[config.mk]
export PLATFORM = asap7
export DESIGN_NAME = instr_fetch
export DESIGN_NICKNAME = d
export VERILOG_FILES = /design/src/rtl/fetch_pkg.sv /design/src/rtl/fetch_fifo.sv /design/src/rtl/instr_fetch.sv
export SDC_FILE = /design/constraint.sdc
export NUM_CORES = 1
export LEC_CHECK = 0
export ABC_AREA = 1
export BUFFER_PORTS_ARGS = -buffer_cell BUFx2_ASAP7_75t_R
export CORE_UTILIZATION = 55
export CORNER = TC
export DETAILED_ROUTE_END_ITERATION = 7
export PLACE_DENSITY = 0.79
export SYNTH_ARGS = -nofsm -noshare
export SYNTH_HDL_FRONTEND = slang
export SYNTH_SLANG_ARGS = --single-unit
[constraint.sdc]
# times in ps, capacitances in fF
create_clock -name clk -period 530 [get_ports clk]
set_input_delay 79.5 -clock clk [delete_from_list [all_inputs] [get_ports clk]]
set_output_delay 79.5 -clock clk [all_outputs]
set_load 1 [all_outputs]
[src/rtl/fetch_pkg.sv]
// fetch_pkg: shared types and constants for the instruction fetch stage
package fetch_pkg;
  localparam int XLEN = 32;
  localparam int INSTR_W = 32;
  localparam logic [INSTR_W-1:0] NOP_INSTR = 32'h00000013;
  typedef enum logic [1:0] {FETCH, STALL, HALT} fetch_state_t;
  typedef struct packed {
    logic [XLEN-1:0] pc;
    logic [INSTR_W-1:0] instr;
    logic fault;
  } fetch_entry_t;
endpackage

[src/rtl/fetch_fifo.sv]
// fetch_fifo: synchronous FIFO with clear; push into a full FIFO succeeds only alongside a pop
module fetch_fifo #(
  parameter int DEPTH = 2,
  parameter type T = logic [31:0]
) (
  input  logic clk,
  input  logic rst,
  input  logic clear,
  input  logic push,
  input  logic pop,
  input  T din,
  output T dout,
  output logic full,
  output logic empty,
  output logic [$clog2(DEPTH+1)-1:0] count
);
  localparam int AW = DEPTH > 1 ? $clog2(DEPTH) : 1;
  localparam int CW = $clog2(DEPTH + 1);
  T mem [DEPTH];
  logic [AW-1:0] wp, rp;
  logic do_push, do_pop;
  function automatic logic [AW-1:0] nxt(input logic [AW-1:0] p);
    return p == AW'(DEPTH - 1) ? '0 : p + AW'(1);
  endfunction
  assign full = count == CW'(DEPTH);
  assign empty = count == '0;
  assign do_pop = pop && !empty;
  assign do_push = push && (!full || do_pop);
  assign dout = mem[rp];
  // pointer/count update; clear wins over push and pop
  always_ff @(posedge clk)
    if (rst || clear) begin
      wp <= '0;
      rp <= '0;
      count <= '0;
    end else begin
      if (do_push) begin
        mem[wp] <= din;
        wp <= nxt(wp);
      end
      if (do_pop) rp <= nxt(rp);
      count <= count + CW'(do_push) - CW'(do_pop);
    end
endmodule

[src/rtl/instr_fetch.sv]
// instr_fetch: fetch stage issuing imem requests for current_pc and buffering results for decode; FETCH_PERF_CNT_EN adds perf counters
module instr_fetch
  import fetch_pkg::*;
#(
  parameter int n = 32,
  parameter int MAX_OUTSTANDING = 2,
  parameter int IBUF_DEPTH = 2
) (
  input  logic clk,
  input  logic reset,
  input  logic [n-1:0] current_pc,
  output logic pc_advance,
  output logic [n-1:0] pc_plus4,
  input  logic flush,
  output logic imem_req_valid,
  input  logic imem_req_ready,
  output logic [n-1:0] imem_req_addr,
  input  logic imem_rsp_valid,
  input  logic [INSTR_W-1:0] imem_rsp_data,
  input  logic imem_rsp_err,
  output logic if_valid,
  input  logic if_ready,
  output logic [INSTR_W-1:0] if_instr,
  output logic [n-1:0] if_pc,
  output logic if_fault
`ifdef FETCH_PERF_CNT_EN
  ,
  output logic [31:0] perf_fetched,
  output logic [31:0] perf_stall
`endif
);
  localparam int OW = $clog2(MAX_OUTSTANDING + 1);
  localparam int BW = $clog2(IBUF_DEPTH + 1);
  fetch_state_t state, state_nxt;
  logic [OW-1:0] outstanding, kill;
  logic [BW-1:0] buffered;
  logic [n-1:0] rsp_pc;
  logic credit, misaligned, issue, fault_push, rsp_push, req_fire, ib_pop;
  logic pq_full, pq_empty, ib_full, ib_empty;
  fetch_entry_t ib_din, ib_dout;
  assign pc_plus4 = current_pc + n'(4);
  assign misaligned = current_pc[1:0] != 2'b00;
  assign credit = (int'(outstanding) - int'(kill) + int'(buffered) < IBUF_DEPTH) &&
                  (int'(outstanding) < MAX_OUTSTANDING);
  assign rsp_push = imem_rsp_valid && kill == '0 && !flush;
  assign req_fire = imem_req_valid && imem_req_ready;
  assign imem_req_addr = reset ? '0 : current_pc;
  assign ib_pop = if_valid && if_ready;
  assign ib_din = fault_push ?
    '{pc: XLEN'(current_pc), instr: NOP_INSTR, fault: 1'b1} :
    '{pc: XLEN'(rsp_pc), instr: imem_rsp_err ? NOP_INSTR : imem_rsp_data, fault: imem_rsp_err};
  assign if_valid = !ib_empty;
  assign if_instr = if_valid ? ib_dout.instr : '0;
  assign if_pc = if_valid ? n'(ib_dout.pc) : '0;
  assign if_fault = if_valid && ib_dout.fault;
  // issue decisions and next state; a fault entry waits until no live fetch is ahead of it
  always_comb begin
    issue = !reset && !flush && state == FETCH && credit;
    imem_req_valid = issue && !misaligned;
    fault_push = issue && misaligned && outstanding == kill;
    pc_advance = (imem_req_valid && imem_req_ready) || fault_push;
    state_nxt = flush ? FETCH :
                (rsp_push && imem_rsp_err) || fault_push || state == HALT ? HALT :
                credit ? FETCH : STALL;
  end
  // state register
  always_ff @(posedge clk)
    if (reset) state <= FETCH;
    else state <= state_nxt;
  // responses still owed to requests issued before the last flush
  always_ff @(posedge clk)
    if (reset) kill <= '0;
    else if (flush) kill <= outstanding - OW'(imem_rsp_valid && !pq_empty);
    else if (imem_rsp_valid && kill != '0) kill <= kill - OW'(1);
  fetch_fifo #(.DEPTH(MAX_OUTSTANDING), .T(logic [n-1:0])) u_pcq (
    .clk(clk), .rst(reset), .clear(1'b0), .push(req_fire), .pop(imem_rsp_valid),
    .din(current_pc), .dout(rsp_pc), .full(pq_full), .empty(pq_empty), .count(outstanding)
  );
  fetch_fifo #(.DEPTH(IBUF_DEPTH), .T(fetch_entry_t)) u_ibuf (
    .clk(clk), .rst(reset), .clear(flush), .push(rsp_push || fault_push), .pop(ib_pop),
    .din(ib_din), .dout(ib_dout), .full(ib_full), .empty(ib_empty), .count(buffered)
  );
  a_rsp_orphan: assert property (@(posedge clk) disable iff (reset) !(imem_rsp_valid && pq_empty));
  a_pcq_over: assert property (@(posedge clk) disable iff (reset) !(req_fire && pq_full && !imem_rsp_valid));
  a_ibuf_over: assert property (@(posedge clk) disable iff (reset)
    !((rsp_push || fault_push) && ib_full && !ib_pop && !flush));
`ifdef FETCH_PERF_CNT_EN
  // decode handshakes and stalled cycles
  always_ff @(posedge clk)
    if (reset) begin
      perf_fetched <= '0;
      perf_stall <= '0;
    end else begin
      perf_fetched <= perf_fetched + 32'(ib_pop);
      perf_stall <= perf_stall + 32'(state == STALL || (imem_req_valid && !imem_req_ready));
    end
`endif
endmodule

==> summary.txt, run 1 <==
Detailed routing
  • Wire length per cell: between 1.5 and 2 µm
  • WL final: 3230 µm
  • Initial DRC Count: roughly 230
  • DRC errors left: 0
  • Total number of vias: between 10000 and 15000
  • Antenna Nets Post-Route: 0
  • Vias per std cell: ~7.0
  • First-pass iteration count of the detailed router: 4

Hold path
  • Worst hold path type: input port to flip-flop

Clock network
  • Root Driver: BUFx4
  • Reg clk slew, reported paths: approximately 16 ps
  • CTS Buffer Depth: 3
  • CTS tree: done
  • CTS hold repair buffers: 0
  • Clock sinks: between 200 and 250
  • CTS H-tree lvls: 1
  • TritonCTS Buffers: 25
  • Worst skew pair latency: 98 ps

Die
  • Core area: ~300 µm²
  • Initial cell density of the core: 0.559
  • Row Count: 63
  • Die area: roughly 370 µm²
  • Num ports: approximately 200
  • DIE HEIGHT: about 19 µm
  • Die W: slightly below 20 µm

Synthesis
  • Cells after Synth: approximately 1300
  • Largest family of logic cells by synthesized area: compound AO/OA/AOI/OAI gates
  • Xor/xnor share of the synthesized area: 0.0247
  • Post-synthesis async set-or-reset flop share: 0
  • Adder-Cell Fraction of Synth Area: 0.00125
  • Post-synthesis compound-gate area fraction: 0.288
  • Simple logic cell fraction of the synthesized area: 0.220
  • Yosys top cell by area: DFFHQNx1
  • Post-Syn Area: 163 µm²
  • Distinct cells, synth: 26
  • Synth area leaders: DFFHQNx1, OAI21x1, NAND2x1
  • Yosys warning total: 1
  • Syn Area/Cell: around 0.12 µm²
  • #FFs+latches synth: roughly 210
  • Ys flop type: DFFHQNx1
  • Area fraction of the dominant cell type after synthesis: 0.372
  • Synthesized net count: around 1400
  • Sequential share of the synthesized area: 0.372

Cells and area
  • Finished Core Util: 0.626
  • Share of layout cells above drive strength 1: 0.299
  • Fillers: approximately 1500
  • Synth-to-layout area growth: 12.0%
  • Final nets: ~1500
  • Post-route cell area: between 150 and 200 µm²
  • Most common cell after layout, fill and taps aside: NAND2x1
  • Number of non-filler instances in the completed layout: 1618
  • N_diodes: 0
  • Most frequent cells in the layout: NAND2x1, BUFx2, OAI21x1

Setup path
  • CP peak stage delay: just over 60 ps
  • Crit-path most repeated cell: NAND2x1
  • Delay-heaviest family, CP: simple AND/OR/NAND/NOR gates
  • Worst path bufs/invs: 2
  • Required @ worst endpoint: between 600 and 700 ps
  • Setup crit end kind: flip-flop
  • Crit start category: flip-flop
  • Max stage delay cell, worst path: DFFHQNx2
  • Crit-path cells: NAND2x1 -> FAx1 -> AND2x2 -> OAI21x1 -> AO21x1 -> NOR2x2 -> NAND2x2 -> BUFx3 -> AOI21x1 -> NAND2x1 -> BUFx24 -> NAND2x1 -> OAI21x1
  • Crit path kind: flip-flop to flip-flop
  • Crit-path max FO: between 90 and 100
  • Worst EP arrival: about 620 ps

GRT
  • Vias in the first global route: between 10000 and 15000
  • First-pass GRT wire length: 5110 µm
  • Largest net degree at the start of global routing: roughly 130
  • GRT Residual Overflow: 0
  • Gr usage total: 0.104

STA
  • Endpoints failing setup: 14
  • Clock skew: between 7 and 8 ps
  • Max Clk Rate: between 1500 and 2000 MHz
  • Final Cycle Share: 1.01
  • Setup TNS: -59.1 ps
  • Unrepaired setup endpoints after global routing: false
  • Post-layout minimum cycle time: 538 ps
  • Worst slew pin tran: 281 ps
  • Final worst-path setup slack: -7.59 ps
  • Slew Viols, Final: 0
  • Relative slew slack: 0.123
  • Hold Violations, Final: 0

Status
  • Failing checks: setup timing
  • Status: finished, violations left

Power
  • Total Power: ~1.7 mW
  • Worst-case vdd ir drop: around 0.0038 V
  • Static leakage: approximately 160 nW
  • PD cells: between 9000 and 10000 nW/µm²

Placed design
  • Placed Area: between 150 and 200 µm²
  • Placed insts: around 1600
  • Global placer's final weighted congestion: ~0.54
  • Final HPWL DP: about 2200 µm
  • IO Port Bufs: around 200

Run
  • Max-Cap Viols: 0
==> cells in the mapped netlist (all sizes together), types with 10 or more instances <==
library cell and number:
DFFHQN 208, OA21 38, AND3 12, OAI21 209, BUF 107, NOR2 77, INV 146, NAND2 262
OA211 65, XOR2 22, NAND3 10, AO21 116, AND2 29
==> tightest hold or removal path, cell delays in order <==
cell,delay (ps)
BUFx2,18
NAND2x1,13
OAI21x1,8
==> registers in the layout, summed over array words and instances, names as in the netlist, 2 cells and up, named ones only <==
register and count:
u_ibuf.mem 130, u_pcq.mem 64, kill 2, state 2, u_ibuf.count 2, u_pcq.count 2
==> kinds of logic after synthesis <==
| kind of cell | count (synthesis) |
|---|---|
| AO/OA/AOI/OAI | 437 |
| AND/OR/NAND/NOR | 398 |
| buffers and inverters | 253 |
| flip-flops | 208 |
| XOR/XNOR | 25 |
| adder cells (fa/ha/maj) | 1 |
==> worst paths after layout <==
check / from / end / slack [ps] / depth (start not counted)
worst min register to register: u_pcq.mem[0][10] / u_pcq.mem[0][10] / 51 / 1
worst max-delay path: u_pcq.count[0] / u_ibuf.mem[1][56] / -8 / 13
worst max register to register: u_pcq.count[0] / u_ibuf.mem[1][56] / -8 / 13
worst min-delay path: current_pc[4] / u_pcq.mem[1][4] / 8 / 3
==> where the power goes <==
group          internal [mW]  switching, mW
clock                  0.212          0.166
combinational          0.248          0.251
sequential             0.696         0.0781
total                   1.16          0.496
==> stage by stage <==
stage | hold WS [ps] | setup slack (ps)
floorplan | 49.9 | 81.7
global placement | 51.1 | 64.6
detailed placement | 51.7 | 59.0
CTS | 5.55 | 0.0764
global route | 3.12 | 1.48
finish | 8.44 | -7.59
==> per-layer routing <==
metal	part of all wire	routed length (µm)	up-vias	track usage
M1	-	-	4562	-
M2	0.39	1250	6084	0.244
M3	0.47	1510	589	0.206
M4	0.11	367	128	0.0368
M5	0.033	108	0	0.0228
M6	0	0	0	0
M7	0	0	-	0
==> final cells by class <==
cell class	count	area, µm²	area share
Multi-Input combinational cell	861	87.4	0.478
Sequential cell	208	60.7	0.332
Tap cell	126	3.67	0.0201
Inverter	146	6.44	0.0353
Timing Repair Buffer	231	18.3	0.100
Clock buffer	44	6.15	0.0337
Clock inverter	2	0.146	0.000798
==> repair_timing <==
| action | CTS | global route |
|---|---|---|
| pin swaps | 1 | 3 |
| setup buffers | 3 | 6 |
| resized for setup | 6 | 2 |
| gates cloned | 1 | 0 |
| endpoints found under the setup margin | 1 | 1 |
(Power assumes the default switching activity.)
==> run 2: changes to the inputs <==
--- a/config.mk
+++ b/config.mk
@@ -13,4 +13,6 @@
 export PLACE_DENSITY = 0.79
 export SYNTH_ARGS = -nofsm -noshare
 export SYNTH_HDL_FRONTEND = slang
+export SYNTH_HIERARCHICAL = 1
+export SYNTH_MINIMUM_KEEP_SIZE = 0
 export SYNTH_SLANG_ARGS = --single-unit
==> run 2 against run 1 <==
Against the previous run: the run now ends clean; via count is 3.7% higher; register-to-register slack better by 31 ps; critical path depth down 1; non-clock buffer count stayed put; clock skew is 0.91 ps lower; critical path type is now flip-flop to primary output; wire length up 0.34%; setup slack better by 28 ps; global-route usage shrank 0.53 points; largest power group unchanged; maximum frequency is 5.4% higher.
==> summary.txt, run 2 <==
Placed design
  • IO Port Bufs: between 200 and 250
  • Global placer's final weighted congestion: 0.553
  • Final HPWL DP: 2270 µm

Setup path
  • RR Endpoint: u_ibuf/mem[1][27]
  • Worst path bufs/invs: 4
  • Max stage delay cell, worst path: DFFHQNx1
  • Worst r2r src: u_pcq/count[0]
  • Required @ worst endpoint: between 400 and 500 ps
  • Crit-path cells: INVx6 -> NOR2x1 -> FAx1 -> INVx1 -> AO21x1 -> AND2x2 -> OA21x2 -> NAND2x2 -> NOR2x2 -> BUFx12f -> AO21x1 -> BUFx2
  • Worst R2R Path Depth: 17
  • CP startpoint: u_pcq/count[0]
  • Crit-path most repeated cell: AO21x1
  • Crit-path max FO: 36
  • Setup crit end kind: primary output
  • Crit path kind: flip-flop to primary output
  • Crit start category: flip-flop
  • Reg2Reg Setup Slack: 24 ps
  • CP peak stage delay: approximately 68 ps
  • Worst EP arrival: between 400 and 500 ps
  • Delay-heaviest family, CP: buffers and inverters

Synthesis
  • Yosys warning total: 34
  • Post-Syn Area: around 170 µm²
  • Post-synthesis async set-or-reset flop share: 0
  • Distinct cells, synth: 34
  • #FFs+latches synth: between 200 and 250
  • Post-synth top cells: DFFHQNx1, AO21x1, INVx1, NAND2x1, NOR2x1
  • Synth area leaders: DFFHQNx1, AO21x1, NAND2x1
  • Synthesized net count: roughly 1500
  • Most frequent cell after synthesis: DFFHQNx1
  • Cells after Synth: ~1400
  • Ys flop type: DFFHQNx1
  • Yosys top cell by area: DFFHQNx1
  • Area fraction of the dominant cell type after synthesis: 0.351
  • Sequential share of the synthesized area: 0.351
  • Syn Area/Cell: 0.120 µm²

Status
  • Status: complete, no violations

Cells and area
  • Reg with most FFs: u_ibuf/mem
  • Sequential Area: 60.7 µm²
  • Multi-input logic area: 94.7 µm²
  • N_diodes: 0
  • Largest regs: u_ibuf/mem x130, u_pcq/mem x64
  • Max reg flops: 130
  • Most common cell after layout, fill and taps aside: BUFx2
  • Most frequent cells in the layout: BUFx2, DFFHQNx1, AO21x1
  • Fillers: roughly 1700
  • Final nets: 1673
  • Synth-to-layout area growth: 10.8%
  • Share of layout cells above drive strength 1: 0.373

Clock network
  • CTS tree: done
  • CTS Buffer Depth: 3
  • CTS H-tree lvls: 1
  • CTS hold repair buffers: 0
  • Root Driver: BUFx4
  • Reg clk slew, reported paths: ~16 ps
  • TritonCTS Buffers: 25
  • Clock sinks: 208
  • Worst skew pair latency: 95 ps

STA
  • Minimum hold slack: between 15 and 20 ps
  • Worst slew pin tran: 179 ps
  • Setup TNS: 0 ps
  • Unrepaired setup endpoints after global routing: false
  • Clock skew: approximately 6.9 ps
  • Final Cycle Share: 0.962
  • Post-layout minimum cycle time: ~510 ps
  • Relative slew slack: 0.442
  • Max Clk Rate: between 1500 and 2000 MHz
  • Endpoints failing setup: 0
  • Hold Violations, Final: 0
  • Slew Viols, Final: 0

Hold path
  • Worst hold stages: 3
  • Worst Hold Launch: current_pc[13]
  • Worst hold path type: input port to flip-flop
  • Hold EP: u_pcq/mem[0][13]

Power
  • Static leakage: about 190 nW
  • Worst-case vdd ir drop: between 0.002 and 0.0025 V
  • PD cells: slightly above 7000 nW/µm²

Detailed routing
  • Antenna Nets Post-Route: 0
  • WL final: roughly 3200 µm
  • Total number of vias: 11800
  • DRC errors left: 0
  • Vias per std cell: 6.74
  • Initial DRC Count: between 200 and 250
  • Wire length per cell: about 1.9 µm
  • First-pass iteration count of the detailed router: 5

GRT
  • Gr usage total: 0.0992
  • Largest net degree at the start of global routing: 67
  • GRT Residual Overflow: 0
  • Vias in the first global route: about 11000
  • First-pass GRT wire length: 5230 µm

Die
  • Core area: slightly above 300 µm²
  • Die W: approximately 20 µm
  • DIE HEIGHT: between 15 and 20 µm
  • Die area: 389 µm²
  • Initial cell density of the core: 0.558
  • Row Count: 65
  • Num ports: about 200

Run
  • Max-Cap Viols: 0
-- run 2: cell count changes after synthesis, moves of 67 or more --
cell,before,now
NAND2x1,262,158
OAI21x1,209,39
AND3x1,12,81
OA21x2,38,105
AND2x2,29,116
NOR2x1,75,148
-- run 2: worst max-delay path by stage --
stage / end / slack [ps] / cells after the start
global placement: u_pcq/mem[0][6] / 57 / 16
global route: pc_advance / 0.2 / 12
finish: pc_advance / 20 / 12
floorplan: u_ibuf/mem[1][54] / 8 / 19
CTS: pc_advance / 7 / 12
detailed placement: u_pcq/mem[0][7] / 53 / 16
-- run 2: cells by family (layout without fill, tap and decap cells) --
| family | after synthesis | in the layout | share of synthesized area |
|---|---|---|---|
| AOI/OAI and AO/OA | 364 | 364 | 0.205 |
| xor gates and xnor gates | 29 | 29 | 0.0270 |
| adders and majority gates | 1 | 1 | 0.00118 |
| buffers and inverters | 268 | 447 | 0.101 |
| DFF | 208 | 208 | 0.351 |
| other | 1 | 1 | 0.000253 |
| and+or+nand+nor | 568 | 568 | 0.315 |
-- run 2: layout make-up --
class / instances / share of cell area
Tap cell: 130 / 0.0198
Tie cell: 1 / 0.000228
Clock inverter: 1 / 0.000533
Sequential cell: 208 / 0.317
Timing Repair Buffer: 231 / 0.0959
Multi-Input combinational cell: 962 / 0.495
Clock buffer: 43 / 0.0313
Inverter: 172 / 0.0406
-- run 2: report_power, final --
part	leakage, nW	switching (mW)	total [mW]	internal (mW)
Sequential	46.2	0.0462	0.659	0.613
Combinational	133	0.148	0.327	0.179
Clock	7.85	0.162	0.368	0.205
Total	188	0.356	1.35	0.998
-- run 2: timing repair --
action | CTS | global route
resized for setup | 4 | 3
setup buffers | 0 | 4
pin swaps | 0 | 1
setup endpoints to repair | 1 | 1
gates cloned | 0 | 0
-- run 2: per-stage QoR --
step | total power [mW] | utilization | instance area, µm² | instances | setup WS, ps
2_1_floorplan | 0.942 | - | 173 | 1439 | 8.48
3_3_place_gp | 0.995 | 0.597 | 185 | 1700 | 57.4
3_5_place_dp | 1.00 | 0.597 | 185 | 1700 | 53.0
4_1_cts | 1.36 | 0.616 | 191 | 1744 | 7.40
5_1_grt | 1.39 | 0.618 | 192 | 1748 | 0.184
6_report | 1.35 | 0.618 | 192 | 1748 | 20.0
-- run 2: routing by layer --
metal,up-vias,routed length (µm),GRT usage
M7,-,0,0
M6,0,0,0
M5,0,104,0.0215
M4,107,323,0.0326
M3,598,1460,0.191
M2,6188,1350,0.239
M1,4890,-,-
-- run 2: worst reg2reg max path, stage delays in order (launching register included) --
cell      delay, ps
DFFHQNx1         68
INVx6            16
NOR2x1           16
FAx1             45
INVx1            17
AO21x1           21
AND2x2           19
OA21x2           26
NAND2x2          15
NOR2x2           22
INVx6            11
NAND2x1          16
INVx1            18
AOI21x1          26
NAND2x1          21
BUFx10           36
NAND2x1          73
OA21x2           26
==> run 3: changes to the inputs <==
--- a/config.mk
+++ b/config.mk
@@ -7,10 +7,9 @@
 export LEC_CHECK = 0
 export ABC_AREA = 1
 export BUFFER_PORTS_ARGS = -buffer_cell BUFx2_ASAP7_75t_R
-export CORE_UTILIZATION = 55
+export CORE_UTILIZATION = 25
 export CORNER = TC
 export DETAILED_ROUTE_END_ITERATION = 7
-export PLACE_DENSITY = 0.79
 export SYNTH_ARGS = -nofsm -noshare
 export SYNTH_HDL_FRONTEND = slang
 export SYNTH_HIERARCHICAL = 1
==> run 3 against run 2 <==
Against the previous run: sequential cell count stayed put; critical endpoint unchanged; cell area rose by 1.5%; via count down 1.8%.
==> summary.txt, run 3 (synthesis gave the netlist of run 2 again) <==
Status
  • Status: complete, no violations

Die
  • Row Count: 97
  • Initial cell density of the core: 0.251
  • Die W: roughly 28 µm
  • Core area: approximately 690 µm²
  • Num ports: between 200 and 250
  • Die area: 801 µm²
  • DIE HEIGHT: between 20 and 30 µm

Cells and area
  • Synth-to-layout area growth: 12.4%
  • Share of layout cells above drive strength 1: 0.366
  • Post-route cell area: about 200 µm²
  • N_diodes: 0
  • Most common cell after layout, fill and taps aside: DFFHQNx1
  • Most frequent cells in the layout: DFFHQNx1, BUFx2, AO21x1
  • Finished Core Util: 0.283
  • Largest regs: u_ibuf/mem x130, u_pcq/mem x64
  • Max reg flops: 130
  • Final nets: 1665
  • Number of non-filler instances in the completed layout: about 1800
  • Reg with most FFs: u_ibuf/mem

Detailed routing
  • M3 wire length: approximately 1700 µm
  • Vias per std cell: around 6.3
  • Total number of vias: ~12000
  • Antenna Nets Post-Route: 0
  • Wire length per cell: between 2 and 2.5 µm
  • DRC errors left: 0
  • WL final: between 3000 and 4000 µm
  • Routed wl M4: approximately 310 µm
  • First-pass iteration count of the detailed router: 3
  • Wl on M2: roughly 1700 µm
  • Initial DRC Count: between 200 and 250

Placed design
  • Global placer's final weighted congestion: roughly 0.53
  • Final HPWL DP: between 2000 and 3000 µm
  • Placed insts: approximately 1800
  • Placed Area: roughly 190 µm²
  • IO Port Bufs: 202

Clock network
  • TritonCTS Buffers: 14
  • Root Driver: BUFx8
  • CTS Buffer Depth: 3
  • CTS hold repair buffers: 0
  • Worst skew pair latency: between 80 and 90 ps
  • Reg clk slew, reported paths: around 20 ps
  • Clock sinks: 208
  • CTS H-tree lvls: 1
  • CTS tree: done

STA
  • Hold Violations, Final: 0
  • Unrepaired setup endpoints after global routing: false
  • Relative slew slack: 0.472
  • Worst slew pin tran: approximately 170 ps
  • Post-layout minimum cycle time: around 510 ps
  • Max Clk Rate: 1970 MHz
  • Setup TNS: 0 ps
  • Slew Viols, Final: 0
  • Clock skew: ~11 ps
  • Endpoints failing setup: 0
  • Final Cycle Share: 0.960

Setup path
  • Crit-path most repeated cell: AO21x1
  • CP peak stage delay: approximately 69 ps
  • Worst EP arrival: 429 ps
  • Setup crit end kind: primary output
  • Worst r2r src: u_pcq/count[0]
  • RR Endpoint: u_ibuf/mem[0][28]
  • Reg2Reg Setup Slack: slightly below 50 ps
  • Crit start category: flip-flop
  • Worst path bufs/invs: 4
  • Crit path kind: flip-flop to primary output
  • Required @ worst endpoint: ~450 ps
  • Worst R2R Path Depth: 16
  • Max stage delay cell, worst path: DFFHQNx1
  • Crit-path max FO: 36
  • Delay-heaviest family, CP: buffers and inverters
  • Crit-path cells: INVx6 -> NOR2x1 -> FAx1 -> INVx1 -> AO21x1 -> AND2x2 -> OA21x2 -> NAND2x2 -> NOR2x2 -> BUFx12f -> AO21x1 -> BUFx2

Hold path
  • Worst Hold Launch: current_pc[28]
  • Worst hold stages: 3
  • Hold EP: u_pcq/mem[0][28]
  • Worst hold path type: input port to flip-flop

Power
  • Worst-case vdd ir drop: ~0.0024 V
  • Static leakage: between 150 and 200 nW
  • PD cells: 6940 nW/µm²

GRT
  • Largest net degree at the start of global routing: 67
  • Vias in the first global route: between 10000 and 15000
  • First-pass GRT wire length: ~6000 µm
  • GRT Residual Overflow: 0
  • Gr usage total: 0.0564

Run
  • Max-Cap Viols: 0
==> run 3: where the power goes <==
part | switching, mW | internal, mW
Sequential | 0.0458 | 0.612
Combinational | 0.149 | 0.179
Clock | 0.179 | 0.184
Total | 0.374 | 0.975
==> run 3: timing repair <==
| item | in CTS | in global routing |
|---|---|---|
| gates resized for setup | 4 | 3 |
| pin swaps | 0 | 1 |
| setup endpoints to repair | 1 | 1 |
| setup buffers | 1 | 3 |
==> run 3: per-layer routing <==
metal / share of wire / vias to the layer above / GRT usage
M1: - / 4866 / -
M2: 0.44 / 6128 / 0.132
M3: 0.44 / 480 / 0.109
M4: 0.082 / 96 / 0.0201
M5: 0.038 / 0 / 0.0146
M6: 0 / 0 / 0
M7: 0 / - / 0
==> run 3: how the worst max path moves through the flow <==
stage,to,depth (start not counted),start
detailed placement,u_pcq/mem[1][1],16,u_pcq/count[0]
global route,pc_advance,12,u_pcq/count[0]
floorplan,u_ibuf/mem[1][54],19,u_pcq/count[1]
CTS,pc_advance,12,u_pcq/count[0]
finish,pc_advance,12,u_pcq/count[0]
global placement,u_pcq/mem[1][5],16,u_pcq/count[0]
==> run 3: worst register-to-register path, stage delays in order (launching register included) <==
cell	delay, ps
DFFHQNx1	69
INVx6	16
NOR2x1	15
FAx1	43
INVx1	16
AO21x1	20
AND2x2	20
OA21x2	26
NAND2x2	15
NOR2x2	22
INVx6	10
NAND2x1	16
INVx1	18
AOI21x1	26
BUFx6f	51
AND3x1	64
AO21x1	16
==> run 3: stage by stage <==
| stage | setup WS (ps) | power, mW | hold slack [ps] |
|---|---|---|---|
| 2_1_floorplan | 8.48 | 0.942 | 50.1 |
| 3_3_place_gp | 52.9 | 1.00 | 51.4 |
| 3_5_place_dp | 52.8 | 1.01 | 51.6 |
| 4_1_cts | 8.63 | 1.36 | 19.1 |
| 5_1_grt | 0.0298 | 1.39 | 19.1 |
| 6_report | 21.5 | 1.35 | 22.8 |
==> run 3: final cells by class <==
cell class,count,area [µm²]
tie cells,1,0.0437
well taps,243,7.09
repair buffers,234,18.6
multi-input cells,962,94.7
fillers,3098,493
inverters,172,7.77
flip-flops and latches,208,60.7
clock inverters,7,0.919
clock buffers,17,4.45
